### config.mk
export PLATFORM = asap7
export DESIGN_NAME = line_follow_ctrl
export DESIGN_NICKNAME = d
export VERILOG_FILES = /design/src/rtl/line_follow_ctrl.sv
export SDC_FILE = /design/constraint.sdc
export NUM_CORES = 1
export LEC_CHECK = 0
export BUFFER_PORTS_ARGS = -buffer_cell BUFx2_ASAP7_75t_R
export CAP_MARGIN = 10
export CORE_MARGIN = 1
export CORE_UTILIZATION = 51
export CORNER = TC
export DETAILED_ROUTE_END_ITERATION = 8
export GPL_TIMING_DRIVEN = 0
export MAX_ROUTING_LAYER = M5
export PLACE_DENSITY = 0.77
export SLEW_MARGIN = 40
export SYNTH_ARGS = -nofsm -noshare
export SYNTH_HDL_FRONTEND = slang
export SYNTH_SLANG_ARGS = --single-unit
### constraint.sdc
# times in ps, capacitances in fF
create_clock -name clk -period 337 [get_ports clk]
set_input_delay 101.1 -clock clk [delete_from_list [all_inputs] [get_ports clk]]
set_output_delay 101.1 -clock clk [all_outputs]
set_load 0.5 [all_outputs]
### src/rtl/line_follow_ctrl.sv
// Line-follower motion controller: synchronises and debounces the reflective
// sensor array, runs the tracking FSM and produces driver commands and lap count.
module line_follow_ctrl #(
  parameter int          N_SENZ   = 5,
  parameter int          DC_W     = 12,
  parameter int unsigned DC_MAX   = 32'h999,
  parameter int unsigned DC_STEP  = 32'h200,
  parameter int unsigned DC_TURN  = 32'h600,
  parameter int          DEB_CYC  = 16,
  parameter int          LOST_CYC = 50000,
  parameter int          LAP_W    = 8,
  parameter int          LIM_C1   = 2,
  parameter int          LIM_C2   = 11
) (
  input  logic              clk,
  input  logic              rst_n,
  input  logic              enable,
  input  logic [N_SENZ-1:0] senzori,
  input  logic [1:0]        circuit,
  output logic [1:0]        directie_driverA,
  output logic [1:0]        directie_driverB,
  output logic [DC_W-1:0]   factor_dc_driverA,
  output logic [DC_W-1:0]   factor_dc_driverB,
  output logic              semnal_dreapta,
  output logic              semnal_stanga,
  output logic              stop,
  output logic              tact_count,
  output logic [LAP_W-1:0]  count_ture,
  output logic [2:0]        stare
);

  localparam int C     = N_SENZ / 2;
  localparam int CNT_W = $clog2(DEB_CYC + 1);
  localparam int TMR_W = $clog2(LOST_CYC + 1);

  localparam logic [1:0] SIDE_NONE  = 2'd0;
  localparam logic [1:0] SIDE_RIGHT = 2'd1;
  localparam logic [1:0] SIDE_LEFT  = 2'd2;

  localparam logic [1:0] DIR_FWD   = 2'b10;
  localparam logic [1:0] DIR_REV   = 2'b01;
  localparam logic [1:0] DIR_BRAKE = 2'b00;

  typedef enum logic [2:0] {
    S_IDLE     = 3'd0,
    S_FOLLOW   = 3'd1,
    S_SEARCH_R = 3'd2,
    S_SEARCH_L = 3'd3,
    S_LOST     = 3'd4,
    S_DONE     = 3'd5
  } state_t;

  // input path
  logic [N_SENZ-1:0] sync1_q, sync1_d;
  logic [N_SENZ-1:0] sync2_q, sync2_d;
  logic [N_SENZ-1:0] hold_q, hold_d;
  logic [N_SENZ-1:0] deb_q, deb_d;
  logic [CNT_W-1:0]  cnt_q, cnt_d;

  // tracking state
  state_t            state_q, state_d;
  logic [1:0]        side_q, side_d;
  logic [TMR_W-1:0]  tmr_q, tmr_d;
  logic              fin_prev_q, fin_prev_d;
  logic [LAP_W-1:0]  count_q, count_d;
  logic              tact_q, tact_d;

  // registered outputs
  logic [1:0]        dir_a_q, dir_a_d;
  logic [1:0]        dir_b_q, dir_b_d;
  logic [DC_W-1:0]   dc_a_q, dc_a_d;
  logic [DC_W-1:0]   dc_b_q, dc_b_d;
  logic              sd_q, sd_d;
  logic              ss_q, ss_d;
  logic              stop_q, stop_d;

  // derived from the debounced vector
  logic              r_any, l_any, fin;
  int unsigned       off_r, off_l;
  logic              lap_hit, run_st;

  function automatic logic [DC_W-1:0] trim_duty(input int unsigned off);
    int unsigned cut;
    cut = off * DC_STEP;
    if (cut >= DC_MAX) trim_duty = '0;
    else               trim_duty = DC_W'(DC_MAX - cut);
  endfunction

  // A vector is accepted once the synchronised input has matched itself
  // for DEB_CYC consecutive samples.
  always_comb begin
    sync1_d = senzori;
    sync2_d = sync1_q;
    hold_d  = sync2_q;
    deb_d   = deb_q;
    cnt_d   = cnt_q;
    if (sync2_q != hold_q) begin
      cnt_d = CNT_W'(1);
    end else begin
      if (cnt_q < CNT_W'(DEB_CYC)) cnt_d = cnt_q + CNT_W'(1);
      if (cnt_q == CNT_W'(DEB_CYC - 1)) deb_d = sync2_q;
    end
  end

  always_comb begin
    r_any = 1'b0;
    l_any = 1'b0;
    off_r = 0;
    off_l = 0;
    for (int i = C - 1; i >= 1; i--) begin
      if (deb_q[i]) begin
        r_any = 1'b1;
        off_r = C - i;
      end
    end
    for (int i = C + 1; i <= N_SENZ - 2; i++) begin
      if (deb_q[i]) begin
        l_any = 1'b1;
        off_l = i - C;
      end
    end
    fin = deb_q[0] & deb_q[1] & deb_q[N_SENZ-2] & deb_q[N_SENZ-1];
  end

  always_comb begin
    state_d    = state_q;
    side_d     = side_q;
    tmr_d      = tmr_q;
    count_d    = count_q;
    tact_d     = 1'b0;
    fin_prev_d = fin;
    lap_hit    = ((circuit == 2'b01) && (count_q >= LAP_W'(LIM_C1))) ||
                 ((circuit == 2'b10) && (count_q >= LAP_W'(LIM_C2)));
    run_st     = (state_q == S_FOLLOW) || (state_q == S_SEARCH_R) ||
                 (state_q == S_SEARCH_L);

    // A held mark produces one edge, so it is counted exactly once.
    if (circuit == 2'b00) begin
      count_d = '0;
    end else if (run_st && fin && !fin_prev_q) begin
      tact_d = 1'b1;
      if (count_q != '1) count_d = count_q + LAP_W'(1);
    end

    if (!enable || circuit == 2'b00) begin
      state_d = S_IDLE;
    end else if (lap_hit) begin
      state_d = S_DONE;
    end else begin
      case (state_q)
        S_IDLE: state_d = S_FOLLOW;
        S_FOLLOW: begin
          if (r_any ^ l_any) begin
            side_d = r_any ? SIDE_RIGHT : SIDE_LEFT;
          end else if (!r_any && !l_any && !deb_q[C]) begin
            tmr_d = '0;
            case (side_q)
              SIDE_RIGHT: state_d = S_SEARCH_R;
              SIDE_LEFT:  state_d = S_SEARCH_L;
              default:    state_d = S_LOST;
            endcase
          end
        end
        S_SEARCH_R, S_SEARCH_L: begin
          if (deb_q[C] | r_any | l_any)           state_d = S_FOLLOW;
          else if (tmr_q == TMR_W'(LOST_CYC - 1)) state_d = S_LOST;
          else                                    tmr_d = tmr_q + TMR_W'(1);
        end
        S_LOST:  if (deb_q[C]) state_d = S_FOLLOW;
        S_DONE:  state_d = S_DONE;
        default: state_d = S_IDLE;
      endcase
    end
  end

  // Outputs follow the state being entered so they land with stare.
  always_comb begin
    dir_a_d = DIR_BRAKE;
    dir_b_d = DIR_BRAKE;
    dc_a_d  = '0;
    dc_b_d  = '0;
    stop_d  = 1'b1;
    sd_d    = deb_q[0];
    ss_d    = deb_q[N_SENZ-1];
    case (state_d)
      S_FOLLOW: begin
        dir_a_d = DIR_FWD;
        dir_b_d = DIR_FWD;
        dc_a_d  = DC_W'(DC_MAX);
        dc_b_d  = DC_W'(DC_MAX);
        stop_d  = ~deb_q[C];
        if (r_any && !l_any) dc_b_d = trim_duty(off_r);
        if (l_any && !r_any) dc_a_d = trim_duty(off_l);
      end
      S_SEARCH_R: begin
        dir_a_d = DIR_REV;
        dir_b_d = DIR_FWD;
        dc_a_d  = DC_W'(DC_TURN);
        dc_b_d  = DC_W'(DC_TURN);
      end
      S_SEARCH_L: begin
        dir_a_d = DIR_FWD;
        dir_b_d = DIR_REV;
        dc_a_d  = DC_W'(DC_TURN);
        dc_b_d  = DC_W'(DC_TURN);
      end
      default: ;
    endcase
  end

  always_ff @(posedge clk) begin
    if (!rst_n) begin
      sync1_q    <= '0;
      sync2_q    <= '0;
      hold_q     <= '0;
      deb_q      <= '0;
      cnt_q      <= '0;
      state_q    <= S_IDLE;
      side_q     <= SIDE_NONE;
      tmr_q      <= '0;
      fin_prev_q <= 1'b0;
      count_q    <= '0;
      tact_q     <= 1'b0;
      dir_a_q    <= DIR_BRAKE;
      dir_b_q    <= DIR_BRAKE;
      dc_a_q     <= '0;
      dc_b_q     <= '0;
      sd_q       <= 1'b0;
      ss_q       <= 1'b0;
      stop_q     <= 1'b1;
    end else begin
      sync1_q    <= sync1_d;
      sync2_q    <= sync2_d;
      hold_q     <= hold_d;
      deb_q      <= deb_d;
      cnt_q      <= cnt_d;
      state_q    <= state_d;
      side_q     <= side_d;
      tmr_q      <= tmr_d;
      fin_prev_q <= fin_prev_d;
      count_q    <= count_d;
      tact_q     <= tact_d;
      dir_a_q    <= dir_a_d;
      dir_b_q    <= dir_b_d;
      dc_a_q     <= dc_a_d;
      dc_b_q     <= dc_b_d;
      sd_q       <= sd_d;
      ss_q       <= ss_d;
      stop_q     <= stop_d;
    end
  end

  assign directie_driverA  = dir_a_q;
  assign directie_driverB  = dir_b_q;
  assign factor_dc_driverA = dc_a_q;
  assign factor_dc_driverB = dc_b_q;
  assign semnal_dreapta    = sd_q;
  assign semnal_stanga     = ss_q;
  assign stop              = stop_q;
  assign tact_count        = tact_q;
  assign count_ture        = count_q;
  assign stare             = state_q;

endmodule

### asap7_excerpts/config.mk
# From asap7/config.mk (excerpt)
# A value set with ?= is a default, which the design's own settings replace.
export DONT_USE_CELLS          = *x1p*_ASAP7* *xp*_ASAP7*
export DONT_USE_CELLS          += SDF* ICG*
export IO_PLACER_H             ?= M4
export IO_PLACER_V             ?= M5
export MIN_ROUTING_LAYER       ?= M2
export MIN_CLK_ROUTING_LAYER   ?= M4
export MAX_ROUTING_LAYER       ?= M7
### asap7_excerpts/tech.lef
# From asap7/lef/asap7_tech_1x_201209.lef (excerpt)
LAYER M2
  TYPE ROUTING ;
  DIRECTION HORIZONTAL ;
  WIDTH 0.018 ;
  PITCH 0.045 0.036 ;
END M2
LAYER M3
  TYPE ROUTING ;
  DIRECTION VERTICAL ;
  PITCH 0.036 ;
  WIDTH 0.018 ;
END M3
LAYER M4
  TYPE ROUTING ;
  DIRECTION HORIZONTAL ;
  PITCH 0.048 ;
  WIDTH 0.024 ;
END M4
LAYER M5
  TYPE ROUTING ;
  DIRECTION VERTICAL ;
  PITCH 0.048 ;
  WIDTH 0.024 ;
END M5
LAYER M6
  TYPE ROUTING ;
  DIRECTION HORIZONTAL ;
  PITCH 0.064 ;
  WIDTH 0.032 ;
END M6
LAYER M7
  TYPE ROUTING ;
  DIRECTION VERTICAL ;
  PITCH 0.064 ;
  WIDTH 0.032 ;
  TYPE ROUTING ;
  DIRECTION VERTICAL ;
END M7
# From asap7/lef/asap7sc7p5t_28_R_1x_220121a.lef (excerpt)
SITE asap7sc7p5t
  CLASS CORE ;
  SIZE 0.054 BY 0.270 ;
END asap7sc7p5t
### asap7_excerpts/setRC.tcl
# From asap7/setRC.tcl (excerpt)
# Resistance in kohm and capacitance in fF, per um of wire. Final timing uses extracted values instead.
set_layer_rc -layer M2 -resistance 4.62311E-02 -capacitance 1.84542E-01
set_layer_rc -layer M3 -resistance 3.63251E-02 -capacitance 1.53955E-01
set_layer_rc -layer M4 -resistance 2.03083E-02 -capacitance 1.89434E-01
set_layer_rc -layer M5 -resistance 1.93005E-02 -capacitance 1.71593E-01
set_layer_rc -layer M6 -resistance 1.18619E-02 -capacitance 1.76146E-01
set_layer_rc -layer M7 -resistance 1.25311E-02 -capacitance 1.47030E-01
set_wire_rc -signal -resistance 3.23151E-02 -capacitance 1.73323E-01
set_wire_rc -clock -resistance 5.13971E-02 -capacitance 1.44549E-01
### asap7_excerpts/cells.lib
/* Excerpt of the cell library that the flow read, with its values unchanged. Cells: for some kinds
   of gate, the type with the most instances after synthesis of run 1. Some cells of the worst setup
   path after synthesis of run 1 are included. Delay tables are given for some arcs of that path.
   Where several tables fit an arc's edges, the slowest sets its delay; tables that set no delay on
   this path are left out. All files have the units and conditions of the first. Other cells,
   attributes and tables are omitted. */
/* asap7/lib/NLDM/asap7sc7p5t_INVBUF_RVT_TT_nldm_220122.lib.gz */
library (asap7sc7p5t_INVBUF_RVT_TT_nldm_211120) {
  delay_model : table_lookup;
  capacitive_load_unit (1,ff);
  leakage_power_unit : "1pW";
  time_unit : "1ps";
  voltage_unit : "1V";
  nom_temperature : 25;
  nom_voltage : 0.7;
  operating_conditions (PVT_0P7V_25C) {
    process : 1;
    temperature : 25;
    voltage : 0.7;
  }
  cell (INVx1_ASAP7_75t_R) {
    area : 0.04374;
    leakage_power () {
      value : 51.1588;
    }
    pin (Y) {
      direction : output;
      function : "!A";
    }
    pin (A) {
      direction : input;
      capacitance : 0.619928;
    }
  }
}
/* asap7/lib/NLDM/asap7sc7p5t_SEQ_RVT_TT_nldm_220123.lib */
library (asap7sc7p5t_SEQ_RVT_TT_nldm_220123) {
  cell (DFFHQNx1_ASAP7_75t_R) {
    area : 0.2916;
    leakage_power () {
      value : 229.737;
    }
    pin (QN) {
      direction : output;
      function : "IQN";
    }
    pin (CLK) {
      direction : input;
      capacitance : 0.474736;
    }
    pin (D) {
      direction : input;
      capacitance : 0.558822;
    }
    ff (IQN,IQNN) {
      clocked_on : "CLK";
      next_state : "!D";
    }
  }
}
/* asap7/lib/NLDM/asap7sc7p5t_SIMPLE_RVT_TT_nldm_211120.lib.gz */
library (asap7sc7p5t_SIMPLE_RVT_TT_nldm_211120) {
  lu_table_template (delay_template_7x7_x1) {
    variable_1 : input_net_transition;
    variable_2 : total_output_net_capacitance;
  }
  cell (AND2x2_ASAP7_75t_R) {
    area : 0.08748;
    leakage_power () {
      value : 149.786;
    }
    pin (Y) {
      direction : output;
      function : "(A * B)";
    }
    pin (A) {
      direction : input;
      capacitance : 0.483326;
    }
    pin (B) {
      direction : input;
      capacitance : 0.526322;
    }
  }
  cell (AND2x4_ASAP7_75t_R) {
    area : 0.1458;
    pin (Y) {
      direction : output;
      function : "(A * B)";
      timing () {
        related_pin : "B";
        timing_sense : positive_unate;
        timing_type : combinational;
        cell_rise (delay_template_7x7_x1) {
          index_1 ("5, 10, 20, 40, 80, 160, 320");
          index_2 ("2.88, 5.76, 11.52, 23.04, 46.08, 92.16, 184.32");
          values ( \
            "18.6756, 22.2682, 28.5449, 40.2857, 63.2685, 109.031, 200.424", \
            "20.1789, 23.7591, 30.0405, 41.7883, 64.7817, 110.548, 201.936", \
            "23.3771, 26.9482, 33.2286, 44.9868, 67.9941, 113.772, 205.17", \
            "28.2726, 31.9331, 38.3142, 50.109, 73.11, 118.879, 210.289", \
            "34.775, 38.4717, 44.768, 56.6828, 79.77, 125.643, 216.998", \
            "43.2358, 47.1337, 53.5716, 65.3114, 88.4222, 134.665, 225.958", \
            "53.4335, 57.8262, 64.5998, 76.3532, 99.2799, 145.099, 236.736" \
          );
        }
      }
    }
    pin (A) {
      direction : input;
      capacitance : 1.02282;
    }
    pin (B) {
      direction : input;
      capacitance : 0.986417;
    }
  }
  cell (OR4x1_ASAP7_75t_R) {
    area : 0.10206;
    pin (Y) {
      direction : output;
      function : "(A) + (B) + (C) + (D)";
      timing () {
        related_pin : "D";
        timing_sense : positive_unate;
        timing_type : combinational;
        cell_fall (delay_template_7x7_x1) {
          index_1 ("5, 10, 20, 40, 80, 160, 320");
          index_2 ("0.72, 1.44, 2.88, 5.76, 11.52, 23.04, 46.08");
          values ( \
            "36.674, 40.7448, 47.3437, 58.3922, 78.1093, 115.792, 190.54", \
            "37.6846, 41.7428, 48.3407, 59.393, 79.099, 116.809, 191.546", \
            "39.549, 43.6281, 50.2253, 61.2706, 80.98, 118.685, 193.412", \
            "42.9612, 47.0284, 53.5922, 64.6341, 84.3385, 122.039, 196.768", \
            "47.8582, 52.0525, 58.8766, 70.0989, 89.9795, 127.712, 202.461", \
            "54.7942, 59.236, 66.3184, 77.8726, 98.0583, 136.125, 210.858", \
            "65.7483, 70.5089, 78.165, 90.1969, 110.737, 148.931, 224.166" \
          );
        }
      }
    }
    pin (A) {
      direction : input;
      capacitance : 0.596175;
    }
    pin (B) {
      direction : input;
      capacitance : 0.551855;
    }
    pin (C) {
      direction : input;
      capacitance : 0.547777;
    }
    pin (D) {
      direction : input;
      capacitance : 0.567232;
    }
  }
  cell (XOR2x2_ASAP7_75t_R) {
    area : 0.16038;
    pin (Y) {
      direction : output;
      function : "(A * !B) + (!A * B)";
      timing () {
        related_pin : "B";
        timing_sense : negative_unate;
        timing_type : combinational;
        when : "A";
        cell_rise (delay_template_7x7_x1) {
          index_1 ("5, 10, 20, 40, 80, 160, 320");
          index_2 ("1.44, 2.88, 5.76, 11.52, 23.04, 46.08, 92.16");
          values ( \
            "32.5345, 36.3248, 42.84, 54.7157, 77.7193, 123.356, 214.509", \
            "34.2749, 38.0655, 44.5554, 56.4433, 79.4343, 125.095, 216.234", \
            "37.7394, 41.5295, 48.0387, 59.902, 82.9035, 128.555, 219.702", \
            "43.6157, 47.4716, 53.9766, 65.8144, 88.7999, 134.452, 225.6", \
            "52.0016, 55.7896, 62.2897, 74.1808, 97.1982, 142.854, 233.986", \
            "63.9462, 67.7605, 74.2719, 86.1931, 109.219, 154.952, 246.014", \
            "81.2097, 85.0174, 91.5746, 103.507, 126.559, 172.199, 263.328" \
          );
        }
      }
    }
    pin (A) {
      direction : input;
      capacitance : 0.920837;
    }
    pin (B) {
      direction : input;
      capacitance : 0.972031;
    }
  }
}
# The excerpt's cells in the synthesized netlist of run 1
# cell n total_area_um2
set synth_cell_usage {}
lappend synth_cell_usage {DFFHQNx1 68 19.829}
lappend synth_cell_usage {INVx1 40 1.750}
lappend synth_cell_usage {AND2x2 29 2.537}
lappend synth_cell_usage {XOR2x2 13 2.085}
lappend synth_cell_usage {OR4x1 12 1.225}
lappend synth_cell_usage {AND2x4 2 0.292}
lappend synth_cell_usage {{other types (28)} 172 16.957}
lappend synth_cell_usage {{all cells} 336 44.673}

# Cell delays on the worst setup path before layout of run 1
# No wires, ideal clock.
dict set report synth_path_start {
  path_type {input to register}
  input_arrival_ps 101.1
}
# cell pins edges input_slew_ps load_cap_fF arc_delay_ps
set synth_path_arcs {}
lappend synth_path_arcs {OAI21x1 {B to Y} {rise to fall} 0.0 4.23 16.9}
lappend synth_path_arcs {OR2x6 {B to Y} {fall to fall} 30.9 4.15 33.7}
lappend synth_path_arcs {OR5x1 {D to Y} {fall to fall} 13.1 3.13 59.3}
lappend synth_path_arcs {OR3x1 {C to Y} {fall to fall} 33.2 1.09 35.4}
lappend synth_path_arcs {OR4x1 {D to Y} {fall to fall} 15.1 1.50 43.0}
lappend synth_path_arcs {XOR2x2 {B to Y} {fall to rise} 19.7 0.99 36.5}
lappend synth_path_arcs {AND2x4 {B to Y} {rise to rise} 10.8 0.56 17.6}
dict set report synth_capture {
  arrival_time_ps 343.4
  required_time_ps 322.6
  path_slack_ps -20.8
}

==> results by group, run 1 <==
Run status
  • Status: complete, no violations

Power
  • Reg power frac: 56.1%
  • Overall power: 436.9 uW
  • Switching share of power: 24.49%
  • Peak supply drop: 0.002375 V
  • Static leakage: 0.05370 uW
  • Net Sw Power: 107.0 uW
  • Clock power share: 34.3%
  • Logic pwr share: 9.6%
  • Pint: 329.8 uW
  • Power Dens Cells: 8176 nW/um2

Clock network
  • H-tree depth: 3
  • Max clock buf depth: 2
  • Clk sinks: 68
  • Clock transition at the registers of the reported paths: 35 ps
  • CTS tree: built
  • CTS Buf Count: 9
  • Clock Latency Late Sink: 64 ps
  • Clock root buffer: BUFx2
  • CTS Hold Bufs: 0

STA
  • RSZ-0062 raised after global routing: no
  • Worst hold margin: 43.00 ps
  • Relative slew margins: 66.77%
  • Max Slew Vio Count: 0
  • Final Skew: 6.562 ps
  • Period utilization: 97.90%
  • Min cycle time layout: 329.9 ps
  • Final Hold Fails: 0
  • Worst-Margin Slew: 106.3 ps
  • Final Setup Violations: 0
  • Max Freq: 3.031 GHz

Die
  • Die W: 11.36 um
  • Ports: 53
  • Die area: 129.0 um2
  • CORE AREA: 85.26 um2
  • # rows: 34
  • Starting Density: 52.39%
  • Die Y: 11.36 um

Placed design
  • DP Area: 50.29 um2
  • RePlAce Congestion: 0.6378
  • I/O Buffers: 44
  • Placed cells: 455
  • DP Wirelength: 526.6 um

Synthesis
  • Cell taking the most area after synthesis: DFFHQNx1
  • Synthesized cell area: 44.67 um2
  • Most frequent cell after synthesis: DFFHQNx1
  • Largest cells by area after synthesis: DFFHQNx1, AND2x2, OR3x1, XOR2x2, BUFx2
  • Ys async rst share: 0%
  • Syn_area_per_cell: 0.1330 um2
  • Yosys warns: 1
  • Most common flop cell mapped by yosys: DFFHQNx1
  • Commonest cells in the netlist: DFFHQNx1, INVx1, AND2x2
  • Sequential share of the synthesized area: 44.39%
  • Cells after Synth: 336
  • FF+latch count, synth: 68
  • Synth top area share: 44.39%
  • Yosys cell types: 34

GRT
  • Vias in the first global route: 2,806
  • First-pass GRT wire length: 1187 um
  • GR Overflow Total: 0
  • Gr usage total: 9.381%
  • Largest net degree at the start of global routing: 12

Worst hold path
  • Hold Path Class: reg -> reg
  • Hold path depth: 1
  • Hold EP: hold_d[3]$_SDFF_PN0_
  • Hold path start: sync1_q[3]$_SDFF_PN0_

Final layout
  • Nets: 425
  • Layout Cells excl Fill: 488
  • Antenna Diode Count: 0
  • Area Growth Syn to Fin: 19.62%
  • Sequential Area: 19.84 um2
  • Share of cells above drive strength 1: 44.29%
  • # fillers: 441
  • Area of the multi-input gates: 20.82 um2
  • Cell area after layout: 53.44 um2

Critical path
  • Worst Reg-to-Reg Cells: 7
  • CP Launch Type: register
  • CP Capture Type: register
  • R2R Path End: count_ture[5]$_SDFFE_PP0P_
  • Flop2flop setup slack: 7 ps
  • Crit Path Max Fanout: 4
  • Critical path required time: 389 ps
  • Worst setup path class: reg -> reg
  • Critical Path AT: 382 ps
  • Reg-to-reg startpoint: deb_q[3]$_SDFFE_PN0P_

Route
  • DR vias: 2,919
  • Via/cell ratio: 5.982
  • Drt wl/cell: 1.461 um
  • DRC Markers: 0
  • DR pass1 iterations: 3
  • Final WL: 713 um
  • Drt initial violations: 43
  • Detail Route Antenna Nets: 0

Job
  • Max cap viols: 0
[per-layer routing]
layer / share of wire (%) / wire (um) / GRT usage (%) / vias to the layer above
M1: - / - / - / 1238
M2: 40 / 282 / 15.56 / 1483
M3: 46 / 327 / 13.42 / 163
M4: 10 / 74 / 2.843 / 35
M5: 4.1 / 29 / 3.709 / 0
M6: 0 / 0 / - / 0
M7: 0 / 0 / - / -
[area by class of cell]
type / instances / share of cell area [%]
buffer: 29 / 4.529
timing repair buffer: 61 / 8.786
tie: 8 / 0.6548
clock inverter: 2 / 0.3274
clock buffer: 14 / 2.483
tap: 68 / 3.711
sequential: 68 / 37.14
multi-input combinational: 197 / 38.96
inverter: 41 / 3.411
[cells by family (layout without fill, tap and decap cells)]
kind of cell | count (synthesis) | count (layout) | synth area share (%)
AOI/OAI and AO/OA | 49 | 49 | 12.79
buffers and inverters | 70 | 147 | 9.040
xor gates and xnor gates | 18 | 18 | 6.527
and+or+nand+nor | 130 | 130 | 27.15
DFF | 68 | 68 | 44.39
other | 1 | 8 | 0.09791
[power by group through the flow]
| stage | logic (uW) | registers, uW | clock network, uW |
|---|---|---|---|
| CTS | 41.6 | 245 | 151 |
| floorplan | 31.9 | 255 | 0 |
| global placement | 41.0 | 256 | 0 |
| global route | 44.3 | 245 | 160 |
| finish | 42.0 | 245 | 150 |
| detailed placement | 41.5 | 256 | 0 |
[sequential cells by signal, summed over array words and instances (netlist names)]
register and count:
tmr_q 16, count_ture 8, cnt_q 5, deb_q 5, hold_d 5, hold_q 5, sync1_q 5, factor_dc_driverB 3
stare 3, directie_driverA 2, directie_driverB 2, factor_dc_driverA 2, side_q 2, fin_prev_q 1, semnal_dreapta 1, semnal_stanga 1
stop 1, tact_count 1
[worst max-delay path by stage]
stage	cells after the start	start	to
2_1_floorplan	7	enable	tmr_q[15]$_SDFFE_PN0P_
3_3_place_gp	8	circuit[0]	tmr_q[15]$_SDFFE_PN0P_
3_5_place_dp	8	circuit[0]	tmr_q[15]$_SDFFE_PN0P_
4_1_cts	7	tmr_q[0]$_SDFFE_PN0P_	tmr_q[15]$_SDFFE_PN0P_
5_1_grt	7	deb_q[3]$_SDFFE_PN0P_	count_ture[5]$_SDFFE_PP0P_
6_report	7	deb_q[3]$_SDFFE_PN0P_	count_ture[5]$_SDFFE_PP0P_
[timing repair]
action / in CTS / in global routing
pin swaps: 8 / 11
endpoints found under the hold margin: 0 / 0
setup endpoints to repair: 13 / 12
setup buffers: 11 / 6
gates resized for setup: 2 / 4
[cell usage in the layout, fill, tap and decap left out, types with 4 or more instances in the layout]
cell / instances
AND3x1: 19
NAND2x1: 16
INVx1: 39
BUFx6f: 4
NOR2x1: 14
XOR2x2: 13
TIELOx1: 8
OR5x1: 4
OAI21x1: 12
OR3x1: 24
DFFHQNx1: 67
OA21x2: 7
AO21x1: 9
OR4x1: 12
OA211x2: 10
AOI21x1: 5
AND2x2: 28
BUFx2: 79
BUFx3: 18
[metrics by stage]
stage | setup TNS (ps) | setup slack, ps | utilization [%]
2_1_floorplan | -20.56 | -20.56 | -
3_3_place_gp | -669.3 | -62.61 | 58.98
3_5_place_dp | -681.1 | -64.27 | 58.98
4_1_cts | 0 | 0.7548 | 61.90
5_1_grt | 0 | 0.02603 | 62.67
6_report | 0 | 7.090 | 62.67
[critical path: stages, from the launching register on]
cell and delay [ps]:
DFFHQNx2 67, OR4x1 49, OR4x1 43, AO21x1 33, OR3x1 40, OR3x1 43, OAI21x1 15, OA211x2 27
Power figures use the tool's default switching activity.
==> run 2, diff against run 1 <==
--- a/config.mk
+++ b/config.mk
@@ -5,13 +5,12 @@
 export SDC_FILE = /design/constraint.sdc
 export NUM_CORES = 1
 export LEC_CHECK = 0
-export BUFFER_PORTS_ARGS = -buffer_cell BUFx2_ASAP7_75t_R
 export CAP_MARGIN = 10
 export CORE_MARGIN = 1
-export CORE_UTILIZATION = 51
+export CORE_UTILIZATION = 56
 export CORNER = TC
 export DETAILED_ROUTE_END_ITERATION = 8
-export GPL_TIMING_DRIVEN = 0
+export DONT_BUFFER_PORTS = 1
 export MAX_ROUTING_LAYER = M5
 export PLACE_DENSITY = 0.77
 export SLEW_MARGIN = 40
==> run 2 against run 1 <==
Net effect: die area is 7.4% lower; non-clock buffer count shrank 55; sequential share of layout area grew 3.1 points; clock-buffer cell count down 4; clock skew hardly changed; hold slack lost 13 ps; critical path depth is the same; final area is 7.9% lower; power decreased by 4.0%; core utilization is 1.7 points higher; routed wire length is 6.7% lower; via count down 7.8%; highest routed layer unchanged.
==> results by group, run 2 (synthesis gave the netlist of run 1 again) <==
Final layout
  • # fillers: 405 (was 441)
  • Largest Register: tmr_q (unchanged)
  • Area Growth Syn to Fin: 10.18% (was 19.62%)
  • Post-layout util: 64.33% (was 62.67%)
  • Most common cell after layout, fill and taps aside: DFFHQNx1 (was BUFx2)
  • Max reg flops: 16 (unchanged)
  • Cell area after layout: 49.22 um2 (was 53.44 um2)
  • Antenna Diode Count: 0 (unchanged)
  • Nets: 370 (was 425)
  • Commonest non-fill, non-tap cells in the layout: DFFHQNx1, INVx1, BUFx3 (was BUFx2, DFFHQNx1, INVx1)
  • Share of cells above drive strength 1: 35.34% (was 44.29%)

STA
  • Max Slew Vio Count: 0 (unchanged)
  • Fin Setup TNS: 0 ps (unchanged)
  • RSZ-0062 raised after global routing: no (unchanged)
  • Setup WS post-layout: 7.913 ps (was 7.090 ps)
  • Worst-Margin Slew: 65.25 ps (was 106.3 ps)
  • Final Setup Violations: 0 (unchanged)
  • Period utilization: 97.65% (was 97.90%)
  • Max Freq: 3.039 GHz (was 3.031 GHz)
  • Relative slew margins: 79.61% (was 66.77%)
  • Final Hold Fails: 0 (unchanged)
  • Final Skew: 6.549 ps (was 6.562 ps)
  • Min cycle time layout: 329.1 ps (was 329.9 ps)

Critical path
  • Critical Path AT: 381 ps (was 382 ps)
  • CP Capture Type: register (unchanged)
  • Critical path required time: 389 ps (about the same)
  • Worst setup path class: reg -> reg (unchanged)
  • CP max stage delay: 60 ps (was 67 ps)
  • CP Launch Type: register (unchanged)
  • Crit path cell chain: OR4x1, OR2x6, OR5x1, OR3x1, OR4x1, XOR2x2, AND2x4 (was OR4x1, OR4x1, AO21x1, OR3x1, OR3x1, OAI21x1, OA211x2)
  • Cell mode on critical path: OR4x1
  • Slowest CP cell: DFFHQNx1 (was DFFHQNx2)
  • Crit Path Max Fanout: 2 (was 4)

Placed design
  • Post-Place Worst Slack: -7.354 ps (was -64.27 ps)
  • DP Wirelength: 511.1 um (was 526.6 um)
  • DP Area: 47.71 um2 (was 50.29 um2)
  • I/O Buffers: 0 (was 44)
  • RePlAce Congestion: 0.6068 (was 0.6378)

GRT
  • First-pass GRT wire length: 1126 um (was 1187 um)
  • GR Overflow Total: 0 (unchanged)
  • Vias in the first global route: 2,613 (was 2,806)
  • Largest net degree at the start of global routing: 25 (was 12)
  • Gr usage total: 9.223% (was 9.381%)

Route
  • Final WL: 665 um (was 713 um)
  • Top layer in use: M5 (unchanged)
  • Via/cell ratio: 6.270 (was 5.982)
  • M4 routed WL: 52 um (was 74 um)
  • DRC Markers: 0 (unchanged)
  • Detail Route Antenna Nets: 0 (unchanged)
  • Drt initial violations: 59 (was 43)
  • M2 WL: 262 um (was 282 um)
  • M3 WL: 324 um (was 327 um)
  • Drt wl/cell: 1.550 um (was 1.461 um)
  • DR pass1 iterations: 4 (was 3)
  • DR vias: 2,690 (was 2,919)

Clock network
  • CTS tree: built (unchanged)
  • Max clock buf depth: 2 (unchanged)
  • H-tree depth: 3 (unchanged)
  • Clk sinks: 68 (unchanged)
  • Clock transition at the registers of the reported paths: 40 ps (was 35 ps)
  • CTS Hold Bufs: 0 (unchanged)
  • CTS resizes: 0 (was 2)
  • Clock root buffer: BUFx2 (unchanged)
  • CTS Buf Count: 9 (unchanged)
  • Clock Latency Late Sink: 66 ps (was 64 ps)

Die
  • CORE AREA: 76.52 um2 (was 85.26 um2)
  • Starting Density: 58.38% (was 52.39%)
  • Ports: 53 (unchanged)
  • Die W: 10.93 um (was 11.36 um)
  • Die Y: 10.93 um (was 11.36 um)
  • # rows: 32 (was 34)
  • Die area: 119.5 um2 (was 129.0 um2)

Power
  • Overall power: 419.2 uW (was 436.9 uW)
  • Peak supply drop: 0.002375 V (about the same)
  • Power Dens Cells: 8517 nW/um2 (was 8176 nW/um2)
  • Static leakage: 0.04786 uW (was 0.05370 uW)

Job
  • Max cap viols: 0 (unchanged)

Worst hold path
  • Hold Path Class: in -> reg (was reg -> reg)

Run status
  • Status: complete, no violations (unchanged)
run 2: cell type report:
type / instances / area (um2) / share of cell area, %
inverters: 41 / 1.808 / 3.673
clock inverters: 6 / 0.5686 / 1.155
repair buffers: 35 / 3.120 / 6.339
tie cells: 8 / 0.3499 / 0.7109
well taps: 64 / 1.866 / 3.791
multi-input cells: 197 / 20.82 / 42.30
flip-flops and latches: 68 / 19.83 / 40.28
clock buffers: 10 / 0.8602 / 1.748
run 2: repair_timing:
action | in CTS | in global routing
endpoints found under the hold margin | 0 | 0
setup buffers | 0 | 1
endpoints found under the setup margin | 0 | 1
run 2: final timing paths:
path	from	to	slack (ps)	depth (start not counted)
setup / recovery	tmr_q[0]$_SDFFE_PN0P_	tmr_q[15]$_SDFFE_PN0P_	8	7
hold / removal	senzori[0]	sync1_q[0]$_SDFF_PN0_	30	1
hold reg to reg	sync1_q[1]$_SDFF_PN0_	hold_d[1]$_SDFF_PN0_	48	1
setup reg to reg	tmr_q[0]$_SDFFE_PN0P_	tmr_q[15]$_SDFFE_PN0P_	8	7
run 2: critical path, delay by kind of cell, from the launching register on:
kind,cells,cell delay (ps)
simple gates,6,218
flops,1,60
xor+xnor,1,37
run 2: per-layer routing:
layer | GRT usage, % | up-vias
M6 | - | 0
M4 | 2.692 | 45
M7 | - | -
M1 | - | 1128
M5 | 2.588 | 0
M3 | 13.94 | 119
M2 | 15.42 | 1398
run 2: power breakdown:
group / total, uW / internal, uW / switching [uW]
clock network: 144 / 49.4 / 94.5
registers: 245 / 242 / 2.96
logic: 30.4 / 14.9 / 15.5
run 2: per-stage QoR:
step,instances,hold WS [ps]
finish,429,29.65
global placement,412,48.87
CTS,428,27.78
global route,429,22.84
detailed placement,412,49.24
floorplan,343,48.86
==> run 3, diff against run 2 <==
--- a/config.mk
+++ b/config.mk
@@ -11,6 +11,7 @@
 export CORNER = TC
 export DETAILED_ROUTE_END_ITERATION = 8
 export DONT_BUFFER_PORTS = 1
+export GPL_TIMING_DRIVEN = 0
 export MAX_ROUTING_LAYER = M5
 export PLACE_DENSITY = 0.77
 export SLEW_MARGIN = 40
==> run 3 against run 2 <==
Net effect: core utilization grew 1.6 points; global-route usage grew 0.14 points; sequential share of layout area shrank 0.91 points; hold slack gained 5.6 ps; maximum frequency shrank 0.63%; critical path depth grew 3; clock-buffer cell count grew 4; largest cell class unchanged.
==> results by group, run 3 (synthesis gave the netlist of run 1 again) <==
Final layout
  • Sequential Area: 19.87 um2 (was 19.83 um2)
  • Antenna Diode Count: 0 (unchanged)
  • Nets: 384 (was 370)
  • # fillers: 435 (was 405)
  • Max reg flops: 16 (unchanged)
  • Area Growth Syn to Fin: 12.99% (was 10.18%)
  • Area of the multi-input gates: 20.82 um2 (unchanged)
  • Post-layout util: 65.97% (was 64.33%)
  • Most common cell after layout, fill and taps aside: DFFHQNx1 (unchanged)
  • Cell area after layout: 50.48 um2 (was 49.22 um2)
  • Commonest non-fill, non-tap cells in the layout: DFFHQNx1, INVx1, BUFx2 (was DFFHQNx1, INVx1, BUFx3)
  • Share of cells above drive strength 1: 38.52% (was 35.34%)
  • Largest Register: tmr_q (unchanged)

Critical path
  • Crit-path leading delay family: compound AO/OA/AOI/OAI gates (was simple AND/OR/NAND/NOR gates)
  • CP Buf/Inv Count: 3 (was 0)
  • Reg-to-reg startpoint: deb_q[3]$_SDFFE_PN0P_ (was tmr_q[0]$_SDFFE_PN0P_)
  • Crit path cell chain: BUFx3, BUFx3, XOR2x2, AO211x2, AO222x2, OA31x2, AND2x4, AND3x1, BUFx6f, OA21x2 (was OR4x1, OR2x6, OR5x1, OR3x1, OR4x1, XOR2x2, AND2x4)
  • Slowest CP cell: DFFHQNx2 (was DFFHQNx1)
  • Worst Reg-to-Reg Cells: 10 (was 7)
  • Flop2flop setup slack: 6 ps (was 8 ps)
  • CP Launch Type: register (unchanged)
  • Critical Path AT: 383 ps (was 381 ps)
  • Critical path required time: 389 ps (about the same)
  • CP max stage delay: 65 ps (was 60 ps)
  • R2R Path End: factor_dc_driverB[11]$_SDFF_PN0_ (was tmr_q[15]$_SDFFE_PN0P_)
  • Crit Path Max Fanout: 6 (was 2)
  • Worst setup path class: reg -> reg (unchanged)
  • CP Capture Type: register (unchanged)
  • Cell mode on critical path: BUFx3 (was OR4x1)

Route
  • DR vias: 2,729 (was 2,690)
  • DRC Markers: 0 (unchanged)
  • Detail Route Antenna Nets: 0 (unchanged)
  • Drt wl/cell: 1.558 um (was 1.550 um)
  • DR pass1 iterations: 3 (was 4)
  • Final WL: 690 um (was 665 um)
  • Drt initial violations: 72 (was 59)
  • Via/cell ratio: 6.160 (was 6.270)

Worst hold path
  • Hold path start: senzori[2] (was senzori[0])
  • Hold EP: sync1_q[2]$_SDFF_PN0_ (was sync1_q[0]$_SDFF_PN0_)
  • Hold Path Class: in -> reg (unchanged)
  • Hold path depth: 1 (unchanged)

Die
  • # rows: 32 (unchanged)
  • CORE AREA: 76.52 um2 (unchanged)
  • Die Y: 10.93 um (unchanged)
  • Die area: 119.5 um2 (unchanged)
  • Starting Density: 58.38% (unchanged)
  • Die W: 10.93 um (unchanged)
  • Ports: 53 (unchanged)

GRT
  • Gr usage total: 9.360% (was 9.223%)
  • Vias in the first global route: 2,646 (was 2,613)
  • First-pass GRT wire length: 1125 um (was 1126 um)
  • Largest net degree at the start of global routing: 12 (was 25)
  • GR Overflow Total: 0 (unchanged)

Power
  • Overall power: 445.6 uW (was 419.2 uW)
  • Reg power frac: 55.0% (was 58.4%)
  • Net Sw Power: 103.9 uW (was 113.0 uW)
  • Clock power share: 37.1% (was 34.3%)
  • Logic pwr share: 7.9% (was 7.3%)
  • Pint: 341.7 uW (was 306.2 uW)
  • Power Dens Cells: 8829 nW/um2 (was 8517 nW/um2)
  • Peak supply drop: 0.002903 V (was 0.002375 V)
  • Static leakage: 0.04956 uW (was 0.04786 uW)
  • Switching share of power: 23.31% (was 26.94%)

Clock network
  • CTS Buf Count: 9 (unchanged)
  • Clk sinks: 68 (unchanged)
  • Clock transition at the registers of the reported paths: 34 ps (was 40 ps)
  • Clock Latency Late Sink: 63 ps (was 66 ps)
  • H-tree depth: 3 (unchanged)
  • Clock root buffer: BUFx2 (unchanged)
  • CTS tree: built (unchanged)
  • CTS Hold Bufs: 0 (unchanged)
  • Max clock buf depth: 2 (unchanged)

Placed design
  • RePlAce Congestion: 0.6087 (was 0.6068)
  • I/O Buffers: 0 (unchanged)
  • DP Area: 46.96 um2 (was 47.71 um2)
  • DP Wirelength: 503 um (was 511.1 um)
  • Post-Place Worst Slack: -37.54 ps (was -7.354 ps)

STA
  • Final Skew: 6.642 ps (was 6.549 ps)
  • Setup WS post-layout: 5.811 ps (was 7.913 ps)
  • Relative slew margins: 65.04% (was 79.61%)
  • Min cycle time layout: 331.2 ps (was 329.1 ps)
  • Max Slew Vio Count: 0 (unchanged)
  • Period utilization: 98.28% (was 97.65%)
  • Final Setup Violations: 0 (unchanged)
  • Worst-Margin Slew: 111.9 ps (was 65.25 ps)
  • Final Hold Fails: 0 (unchanged)
  • Max Freq: 3.019 GHz (was 3.039 GHz)
  • RSZ-0062 raised after global routing: yes (was no)

Run status
  • Status: complete, no violations (unchanged)

Job
  • Max cap viols: 0 (unchanged)
[run 3: worst max path at each step]
stage,start,end,cells after the start
floorplan,enable,tmr_q[15]$_SDFFE_PN0P_,7
global placement,enable,tmr_q[15]$_SDFFE_PN0P_,7
detailed placement,enable,tmr_q[15]$_SDFFE_PN0P_,7
CTS,tmr_q[9]$_SDFFE_PN0P_,tmr_q[5]$_SDFFE_PN0P_,8
global route,tmr_q[4]$_SDFFE_PN0P_,tmr_q[15]$_SDFFE_PN0P_,6
finish,deb_q[3]$_SDFFE_PN0P_,factor_dc_driverB[11]$_SDFF_PN0_,10
[run 3: area by class of cell]
class,count,area share (%)
Buffer,29,4.564
Clock buffer,14,3.091
Inverter,41,3.582
Tap cell,64,3.697
Tie cell,8,0.6932
Clock inverter,2,0.2889
Multi-Input combinational cell,197,41.25
Timing Repair Buffer,20,3.466
Sequential cell,68,39.37
[run 3: metal layers]
layer	routed length [um]	share of wire (%)	vias up	GRT usage [%]
M1	-	-	1156	-
M2	268	39	1404	14.90
M3	338	49	125	14.50
M4	43	6.2	44	2.027
M5	39	5.7	0	3.727
M6	0	0	0	-
M7	0	0	-	-
[run 3: timing repair]
| item | in CTS | in global routing |
|---|---|---|
| resized for setup | 1 | 3 |
| setup endpoints to repair | 11 | 11 |
| pin swaps | 3 | 5 |
| setup buffers | 13 | 7 |
| gates cloned | 0 | 0 |
[run 3: metrics by stage]
step,setup TNS (ps),hold WS (ps),cells
2_1_floorplan,-20.56,48.86,343
5_1_grt,-2.275,27.75,443
4_1_cts,0,32.35,436
6_report,0,35.28,443
3_5_place_dp,-195.0,49.71,407
3_3_place_gp,-179.2,49.03,407
[run 3: power groups by stage]
stage	Combinational, uW	Sequential [uW]	Clock, uW
floorplan	31.9	255	0
global placement	34.7	256	0
detailed placement	34.9	256	0
CTS	35.4	245	168
global route	37.2	245	175
finish	35.4	245	165
